<file path="config.mk">
export PLATFORM = ihp-sg13g2
export DESIGN_NAME = test19_server1
export DESIGN_NICKNAME = d
export VERILOG_FILES = /design/src/rtl/test19_server1.sv
export SDC_FILE = /design/constraint.sdc
export NUM_CORES = 2
export LEC_CHECK = 0
export ABC_CLOCK_PERIOD_IN_PS = 1900
export BUFFER_PORTS_ARGS = -buffer_cell sg13g2_buf_2
export CAP_MARGIN = 10
export CORE_MARGIN = 20
export CORE_UTILIZATION = 46
export CTS_CLUSTER_SIZE = 6
export DETAILED_ROUTE_END_ITERATION = 7
export GPL_TIMING_DRIVEN = 0
export PLACE_DENSITY = 0.66
export SLEW_MARGIN = 40
export SYNTH_ARGS = -nofsm -noshare
export SYNTH_HDL_FRONTEND = slang
export SYNTH_SLANG_ARGS = --single-unit
</file>
<file path="constraint.sdc">
create_clock -name clk -period 1.9 [get_ports clk]
set_input_delay 0.38 -clock clk [delete_from_list [all_inputs] [get_ports clk]]
set_output_delay 0.38 -clock clk [all_outputs]
set_load 0.03 [all_outputs]
</file>
<file path="src/rtl/test19_server1.sv">
// -----------------------------------------------------------------------------
// test19_server1
// RPC server with three entry points (start, get_id, setget_pixel), each called
// over a four-phase req/ack handshake. The server owns a WIDTH x HEIGHT 8-bit
// frame buffer that the client reads and writes through setget_pixel. start
// clears the buffer to 8'h00, one address per clock.
//
// Optional feature macro: TEST19_CALL_COUNT_EN
//   defined   -> 16-bit count of completed handshakes; get_id returns
//                {SERVER_ID[15:0], count}
//   undefined -> get_id returns SERVER_ID
//
// Ports
//   clk                                 in   1   rising-edge clock
//   reset                               in   1   asynchronous, active-low reset
//   Test19_Server1_start_req            in   1   start call request
//   Test19_Server1_start_ack            out  1   start call acknowledge
//   Test19_Server1_get_id_req           in   1   get_id call request
//   Test19_Server1_get_id_ack           out  1   get_id call acknowledge
//   Test19_Server1_get_id_return        out  32  get_id result
//   Test19_Server1_setget_pixel_req     in   1   pixel call request
//   Test19_Server1_setget_pixel_ack     out  1   pixel call acknowledge
//   Test19_Server1_setget_pixel_x       in   32  column (unsigned)
//   Test19_Server1_setget_pixel_y       in   32  row (unsigned)
//   Test19_Server1_setget_pixel_readf   in   1   1 = read only, 0 = write wdata
//   Test19_Server1_setget_pixel_wdata   in   8   write data
//   Test19_Server1_setget_pixel_return  out  8   previous pixel value
// -----------------------------------------------------------------------------
module test19_server1 #(
    parameter int unsigned WIDTH     = 16,
    parameter int unsigned HEIGHT    = 16,
    parameter logic [31:0] SERVER_ID = 32'h0000_0013
) (
    input  logic        clk,
    input  logic        reset,
    input  logic        Test19_Server1_start_req,
    output logic        Test19_Server1_start_ack,
    input  logic        Test19_Server1_get_id_req,
    output logic        Test19_Server1_get_id_ack,
    output logic [31:0] Test19_Server1_get_id_return,
    input  logic        Test19_Server1_setget_pixel_req,
    output logic        Test19_Server1_setget_pixel_ack,
    input  logic [31:0] Test19_Server1_setget_pixel_x,
    input  logic [31:0] Test19_Server1_setget_pixel_y,
    input  logic        Test19_Server1_setget_pixel_readf,
    input  logic [7:0]  Test19_Server1_setget_pixel_wdata,
    output logic [7:0]  Test19_Server1_setget_pixel_return
);

    localparam int unsigned DEPTH  = WIDTH * HEIGHT;
    localparam int unsigned ADDR_W = (DEPTH > 1) ? $clog2(DEPTH) : 1;

    typedef enum logic [1:0] {
        ST_IDLE  = 2'd0,
        ST_PIX   = 2'd1,
        ST_CLEAR = 2'd2,
        ST_HOLD  = 2'd3
    } state_e;

    // Which entry point owns the current handshake.
    typedef enum logic [1:0] {
        CALL_START = 2'd0,
        CALL_PIX   = 2'd1,
        CALL_ID    = 2'd2
    } call_e;

    state_e              state_q, state_d;
    call_e               call_q, call_d;
    logic [ADDR_W-1:0]   clr_addr_q, clr_addr_d;
    logic                inr_q, inr_d;

    logic                start_ack_q, start_ack_d;
    logic                id_ack_q, id_ack_d;
    logic [31:0]         id_ret_q, id_ret_d;
    logic                pix_ack_q, pix_ack_d;
    logic [7:0]          pix_ret_q, pix_ret_d;

    // Frame buffer and its registered read port.
    logic [7:0]          mem [DEPTH];
    logic [7:0]          rd_q;
    logic                mem_we;
    logic [ADDR_W-1:0]   mem_waddr;
    logic [7:0]          mem_wdata;
    logic                mem_re;

    // Request decode and arbitration: start > setget_pixel > get_id.
    logic                start_sel, pix_sel, id_sel;
    logic                pix_in_range;
    logic [ADDR_W-1:0]   pix_addr;
    logic                clr_last;
    logic                active_req;
    logic                handshake_done;
    logic [31:0]         id_value;

    assign start_sel = Test19_Server1_start_req;
    assign pix_sel   = !Test19_Server1_start_req && Test19_Server1_setget_pixel_req;
    assign id_sel    = !Test19_Server1_start_req && !Test19_Server1_setget_pixel_req
                       && Test19_Server1_get_id_req;

    assign pix_in_range = (Test19_Server1_setget_pixel_x < WIDTH)
                       && (Test19_Server1_setget_pixel_y < HEIGHT);
    // Only meaningful when in range; the truncated value is harmless otherwise
    // because out-of-range accesses never write and return 8'h00.
    assign pix_addr = ADDR_W'(Test19_Server1_setget_pixel_y * WIDTH
                              + Test19_Server1_setget_pixel_x);

    assign clr_last = (clr_addr_q == ADDR_W'(DEPTH - 1));

    always_comb begin
        active_req = 1'b0;
        unique case (call_q)
            CALL_START: active_req = Test19_Server1_start_req;
            CALL_PIX:   active_req = Test19_Server1_setget_pixel_req;
            CALL_ID:    active_req = Test19_Server1_get_id_req;
            default:    active_req = 1'b0;
        endcase
    end

    // The handshake completes on the edge that samples the owning req low.
    assign handshake_done = (state_q == ST_HOLD) && !active_req;

`ifdef TEST19_CALL_COUNT_EN
    logic [15:0] cnt_q;

    always_ff @(posedge clk or negedge reset) begin
        if (!reset) begin
            cnt_q <= '0;
        end else if (handshake_done) begin
            cnt_q <= cnt_q + 16'd1;   // wraps 16'hFFFF -> 0 naturally
        end
    end

    assign id_value = {SERVER_ID[15:0], cnt_q};
`else
    assign id_value = SERVER_ID;
`endif

    // -------------------------------------------------------------------------
    // State register (also holds the registered outputs).
    // -------------------------------------------------------------------------
    // NOTE: sequential state uses non-blocking assignments so every register
    // samples the pre-edge values regardless of statement order.
    always_ff @(posedge clk or negedge reset) begin
        if (!reset) begin
            state_q     <= ST_IDLE;
            call_q      <= CALL_START;
            clr_addr_q  <= '0;
            inr_q       <= 1'b0;
            start_ack_q <= 1'b0;
            id_ack_q    <= 1'b0;
            id_ret_q    <= '0;
            pix_ack_q   <= 1'b0;
            pix_ret_q   <= '0;
        end else begin
            state_q     <= state_d;
            call_q      <= call_d;
            clr_addr_q  <= clr_addr_d;
            inr_q       <= inr_d;
            start_ack_q <= start_ack_d;
            id_ack_q    <= id_ack_d;
            id_ret_q    <= id_ret_d;
            pix_ack_q   <= pix_ack_d;
            pix_ret_q   <= pix_ret_d;
        end
    end

    // -------------------------------------------------------------------------
    // Next-state logic.
    // -------------------------------------------------------------------------
    // NOTE: every combinational output gets a default first so no path leaves
    // it unassigned, which would otherwise infer a latch.
    always_comb begin
        state_d    = state_q;
        call_d     = call_q;
        clr_addr_d = clr_addr_q;
        inr_d      = inr_q;
        unique case (state_q)
            ST_IDLE: begin
                if (start_sel) begin
                    state_d    = ST_CLEAR;
                    call_d     = CALL_START;
                    clr_addr_d = '0;
                end else if (pix_sel) begin
                    state_d = ST_PIX;
                    call_d  = CALL_PIX;
                    inr_d   = pix_in_range;
                end else if (id_sel) begin
                    state_d = ST_HOLD;
                    call_d  = CALL_ID;
                end
            end
            ST_PIX: begin
                state_d = ST_HOLD;
            end
            ST_CLEAR: begin
                clr_addr_d = clr_addr_q + ADDR_W'(1);
                if (clr_last) begin
                    state_d = ST_HOLD;
                end
            end
            ST_HOLD: begin
                if (!active_req) begin
                    state_d = ST_IDLE;
                end
            end
            default: state_d = ST_IDLE;
        endcase
    end

    // -------------------------------------------------------------------------
    // Output logic: next values of the registered acks/returns plus the
    // frame-buffer port controls.
    // -------------------------------------------------------------------------
    always_comb begin
        start_ack_d = start_ack_q;
        id_ack_d    = id_ack_q;
        id_ret_d    = id_ret_q;
        pix_ack_d   = pix_ack_q;
        pix_ret_d   = pix_ret_q;
        mem_we      = 1'b0;
        mem_waddr   = pix_addr;
        mem_wdata   = Test19_Server1_setget_pixel_wdata;
        mem_re      = 1'b0;
        unique case (state_q)
            ST_IDLE: begin
                if (pix_sel) begin
                    // Read and write share the edge; the read sees the old value.
                    mem_re = 1'b1;
                    mem_we = !Test19_Server1_setget_pixel_readf && pix_in_range;
                end else if (id_sel) begin
                    id_ack_d = 1'b1;
                    id_ret_d = id_value;
                end
            end
            ST_PIX: begin
                pix_ack_d = 1'b1;
                pix_ret_d = inr_q ? rd_q : 8'h00;
            end
            ST_CLEAR: begin
                mem_we    = 1'b1;
                mem_waddr = clr_addr_q;
                mem_wdata = 8'h00;
                if (clr_last) begin
                    start_ack_d = 1'b1;
                end
            end
            ST_HOLD: begin
                if (!active_req) begin
                    start_ack_d = 1'b0;
                    id_ack_d    = 1'b0;
                    pix_ack_d   = 1'b0;
                end
            end
            default: ;
        endcase
    end

    // NOTE: the frame buffer has no reset; its contents survive reset and it
    // maps onto plain RAM.
    always_ff @(posedge clk) begin
        if (mem_we) begin
            mem[mem_waddr] <= mem_wdata;
        end
        if (mem_re) begin
            rd_q <= mem[pix_addr];
        end
    end

    assign Test19_Server1_start_ack           = start_ack_q;
    assign Test19_Server1_get_id_ack          = id_ack_q;
    assign Test19_Server1_get_id_return       = id_ret_q;
    assign Test19_Server1_setget_pixel_ack    = pix_ack_q;
    assign Test19_Server1_setget_pixel_return = pix_ret_q;

endmodule

</file>
Word-level counts from Yosys, hierarchy flattened
Memories as Yosys holds them, arrays and structs flattened. A register that Yosys moved wholly into a read port is not among the register bits.
Index checks and enable logic that the tools add are counted.
{ "word_totals": {"latchBits": 0, "mem_bits_rw": 2048, "mem_bits_ro": 0, "in_bits": 78, "ff_bits": 25, "elab_cells": 79, "n_memories": 1} }
{ "memory_table": {"columns": ["name", "depth", "word_bits", "read_ports", "rd_ports_with_merged_regs", "wr", "line_no", "text"], "rows": [
  ["mem", 256, 8, 1, 1, 1, "79", "logic [7:0] mem [DEPTH];"]
]} }
{ "op_classes": {"mux": 28, "n_shift": 0, "n_bitwise": 2, "add_sub_neg": 2, "n_lt_le_gt_ge": 2, "multipliers": 0, "eq_ne": 12, "n_reduce_logical": 23, "div_mod_pow": 0} }
{ "ops": {"columns": ["op", "n"], "rows": [
  ["32-bit by 5-bit less-than comparator with 1-bit output, second input constant", 2],
  ["8-bit 2-to-1 mux", 4],
  ["2-bit 2-to-1 mux", 8],
  ["8-bit one-hot mux with 2 select lines", 1],
  ["3-bit AND reduction", 4],
  ["2-bit != test, second input constant", 5],
  ["1-bit 2-to-1 mux", 9],
  ["8-bit by 1-bit adder with 8-bit output, second input constant", 1],
  ["8-bit adder", 1],
  ["8-bit equality test, second input constant", 1],
  ["1-bit one-hot mux with 2 select lines", 4],
  ["2-bit one-hot mux with 4 select lines", 1],
  ["2-bit nonzero test", 4],
  ["2-bit equality test, second input constant", 3],
  ["2-bit AND reduction", 3],
  ["1-bit logical AND", 5],
  ["2-bit by 1-bit equality test with 1-bit output, second input constant", 2],
  ["2-bit logical NOT", 2],
  ["4-bit != test, second input constant", 1],
  ["4-bit AND reduction", 1],
  ["1-bit logical NOT", 3],
  ["1-bit one-hot mux with 3 select lines", 1],
  ["3-bit nonzero test", 1],
  ["1-bit inverter", 2]
]} }

Logic depth before layout (Yosys ltp)
{ "logic_depth": {"word_depth": 7, "mapped_depth": 14, "depth_no_buf": 7} }

Worst setup path before layout
No wires, ideal clock.
{ "synth_timing": {"path_kind": "input-to-reg", "start": "in Test19_Server1_setget_pixel_x[2]", "end": "reg rd_q[2], read port of mem", "setup_slack_ps": -41, "setup_ps": 127, "t_arrival_ps": 1814, "n_path_buf": 4, "stages": 9, "cell_sequence": "buf_4 -> buf_2 -> buf_2 -> buf_2 -> mux4_1 -> mux4_1 -> a221oi_1 -> a221oi_1 -> nand3b_1"} }
{ "synth_between": {"elab_chain_len": 1} }
{ "synth_rtl": {"columns": ["element", "line_no", "text"], "rows": [
  ["start: declaration", "43", "input logic [31:0] Test19_Server1_setget_pixel_x,"],
  ["8-bit adder", "105", "+ Test19_Server1_setget_pixel_x);"],
  ["end: declaration", "80", "logic [7:0] rd_q;"]
]} }
Every way passes these cells.
A chain may end at the register's enable or synchronous reset.

Final worst setup path
{ "layout_timing": {"start": "in Test19_Server1_setget_pixel_x[1]", "end": "reg rd_q[3], read port of mem"} }
Same word-level chain as after synthesis.

==> run_results.csv <==
group,metric,value,unit
sta,setup_viol,2056,
power,finalPower,158,mW
sta,fin_ws,-0.597,ns
worst_setup_path,path_max_fanout,8,
placement,placed_cell_area,201000,µm²
synthesis,synth.most_common_cell,"mux2_1",
placement,dp_slack,-4.21,ns
clock_tree,clk_pin_slew,0.02,ns
sta,clock_skew,0.0214,ns
global_routing,first_global_vias,68607,
floorplan,core_area,392000,µm²
finish,drive_gt1_frac,0.170,
worst_setup_path,end_kind,"flop",
floorplan,start_util,0.464,
sta,drv_fanout,3,
power,leakage,12000,nW
drt,ant_nets,0,
finish,stdcell_count,9899,
drt,wl,625,mm
clock_tree,worstSkewPairLatency,0.48,ns
floorplan,die_h,668,µm
finish,final_util,0.600,
synthesis,avgSynthCellArea,27.6,µm²
global_routing,grt_usage,0.173,
worst_setup_path,required,2.24,ns
global_routing,grt_max_degree,17,
finish,seqCellArea,102000,µm²
sta,drv_slew,0,
floorplan,io_pins,121,
synthesis,seq_area_frac_synth,0.561,
outcome,violations,"fanout limit, setup timing",
drt,vias,70486,
finish,multi_input_area,69200,µm²
worst_setup_path,crit_arrival,2.83,ns
sta,fin_crit,2.50,ns
synthesis,synthTopCellsByCount,"mux2_1, dfrbpq_1, mux4_1, buf_1, buf_4",
global_routing,grt_pass1_wl,792,mm
sta,rsz0062_at_grt,"yes",
synthesis,synth_top_cell_area_share,0.561,
run,drv_cap,0,
placement,dp.cells,9247,
worst_setup_path,crit_path_start_kind,"input port",
clock_tree,htreeDepth,6,
floorplan,die_area,447000,µm²
drt,drtIter0Drc,7107,
worst_setup_path,criticalPathCategory,"input port to flop",
sta,finalHoldViolCount,0,
placement,hpwl,482,mm
drt,vias_per_cell,7.12,
outcome,status,"finished with violations",
drt,wl_per_cell,63.1,µm
sta,tightest_slew,0.700,ns
sta,slew_headroom,0.721,
clock_tree,cts_made_buffers,428,
placement,gp_congestion,0.579,
clock_tree,cts_sinks,2081,
clock_tree,clock_path_buffers,4,
sta,whs,0.206,ns
finish,stdcell_area,235000,µm²
synthesis,ys.flop_type,"dfrbpq_1",
drt,route.detailed.drc,0,
synthesis,syn_inst,6574,
global_routing,gr-total-overflow,0,
floorplan,rows,165,
finish,fill_cells,17732,
sta,setup-tns-final,-436.63,ns
sta,period_share,1.31,
synthesis,synth_seq_cells,2081,
synthesis,synth_cell_type_count,36,
floorplan,tap_cells,0,
finish,syn_to_final_growth,29.4,%
power,power.density,670,nW/µm²
synthesis,synth_area,182000,µm²
synthesis,yosys-top-cells-area,"dfrbpq_1, mux2_1, mux4_1, buf_4, nand4_1",
clock_tree,cts_tree,"done",
min_path,holdCritPathClass,"input port to flop",
synthesis,synth_warnings,1,
finish,finalNetCount,9937,
drt,first_pass_iters,5,
sta,timing.fmax,400,MHz
power,peakVddDrop,12.0,mV
clock_tree,root_buffer,"buf_16",
synthesis,synth_area_leader_cell,"dfrbpq_1",
floorplan,die_w,668,µm
placement,port_buffers,82,
global_routing,grt_antenna_before_repair,14,
==> flip-flops by register name, summed over array words and instances (netlist names) <==
register                            count
call_q                                  2
Test19_Server1_setget_pixel_return      8
Test19_Server1_get_id_ack               1
inr_q                                   1
Test19_Server1_setget_pixel_ack         1
mem                                  2048
Test19_Server1_start_ack                1
Test19_Server1_get_id_return            1
clr_addr_q                              8
rd_q                                    8
state_q                                 2
==> cells in the final DEF (no fill, tap or decap), types with 29 or more instances in the layout <==
| master | n |
|---|---|
| mux2_1 | 2159 |
| dfrbpq_1 | 2080 |
| tiehi | 2056 |
| buf_16 | 621 |
| mux4_1 | 555 |
| buf_1 | 520 |
| buf_8 | 412 |
| buf_4 | 300 |
| nand4_1 | 284 |
| buf_2 | 275 |
| nand2_1 | 72 |
| o21ai_1 | 58 |
| a22oi_1 | 56 |
| a221oi_1 | 46 |
| nor2_1 | 36 |
| nand3_1 | 35 |
| a21oi_1 | 32 |
| nand2b_1 | 29 |
| inv_1 | 29 |
| a21oi_2 | 29 |
| nor3_1 | 29 |
| tielo | 29 |
==> repair_timing <==
action                                   CTS  global route
setup buffers                             36           162
hold buffers                               5             0
endpoints found under the hold margin      4             0
gates cloned                               0             0
endpoints found under the setup margin  2056          2056
gates resized for setup                  925           637
pin swaps                                 56           146
==> final timing paths <==
check / from / end / slack [ns] / depth (start not counted)
setup reg to reg: state_q[0] / mem[9][0] / -0.40 / 15
hold reg to reg: Test19_Server1_setget_pixel_return[0] / Test19_Server1_setget_pixel_return[0] / 0.29 / 2
max in group asynchronous: reset / Test19_Server1_setget_pixel_return[3] / 0.76 / 4
min in group asynchronous: reset / Test19_Server1_start_ack / 0.51 / 2
setup / recovery: Test19_Server1_setget_pixel_x[1] / rd_q[3] / -0.60 / 14
hold / removal: Test19_Server1_setget_pixel_req / call_q[0] / 0.21 / 3
==> worst max-delay path: stages <==
cell and delay [ns]:
buf_4 0.11, buf_8 0.11, buf_8 0.14, buf_4 0.16, buf_8 0.17, buf_4 0.19
buf_8 0.16, buf_8 0.14, buf_8 0.15, mux4_1 0.23, a22oi_1 0.42, a21oi_2 0.19
a21oi_2 0.15, a221oi_1 0.09
==> per-layer routing <==
| metal | global-route usage | wire [µm] | part of all wire |
|---|---|---|---|
| Metal5 | 0.0140 | 16700 | 0.027 |
| Metal4 | 0.0469 | 68400 | 0.11 |
| Metal3 | 0.279 | 272000 | 0.44 |
| Metal2 | 0.363 | 267000 | 0.43 |
==> kinds of logic (layout without fill, tap and decap cells) <==
kind of cell / count (synthesis) / after routing / synth area share
buf+inv: 927 / 2165 / 0.0592
other cells: 2 / 2089 / 0.0000799
simple gates: 606 / 606 / 0.0328
mux: 2716 / 2716 / 0.332
compound gates: 232 / 232 / 0.0138
flops: 2081 / 2081 / 0.561
xor+xnor: 10 / 10 / 0.000799
==> where the power goes <==
group	switching, mW	internal (mW)	total, mW
sequential	2.69	69.9	72.6
combinational	17.5	15.7	33.2
clock	16.2	35.5	51.7
==> layout make-up <==
| type | instances | share of cell area |
|---|---|---|
| clock inverter | 1 | 0.0000232 |
| antenna | 4 | 0.0000926 |
| timing repair buffer | 790 | 0.0553 |
| buffer | 878 | 0.0617 |
| clock buffer | 465 | 0.0897 |
| inverter | 31 | 0.000741 |
| tie | 2085 | 0.0644 |
| multi-input combinational | 3564 | 0.295 |
| sequential | 2081 | 0.434 |
Power figures use the tool's default switching activity.
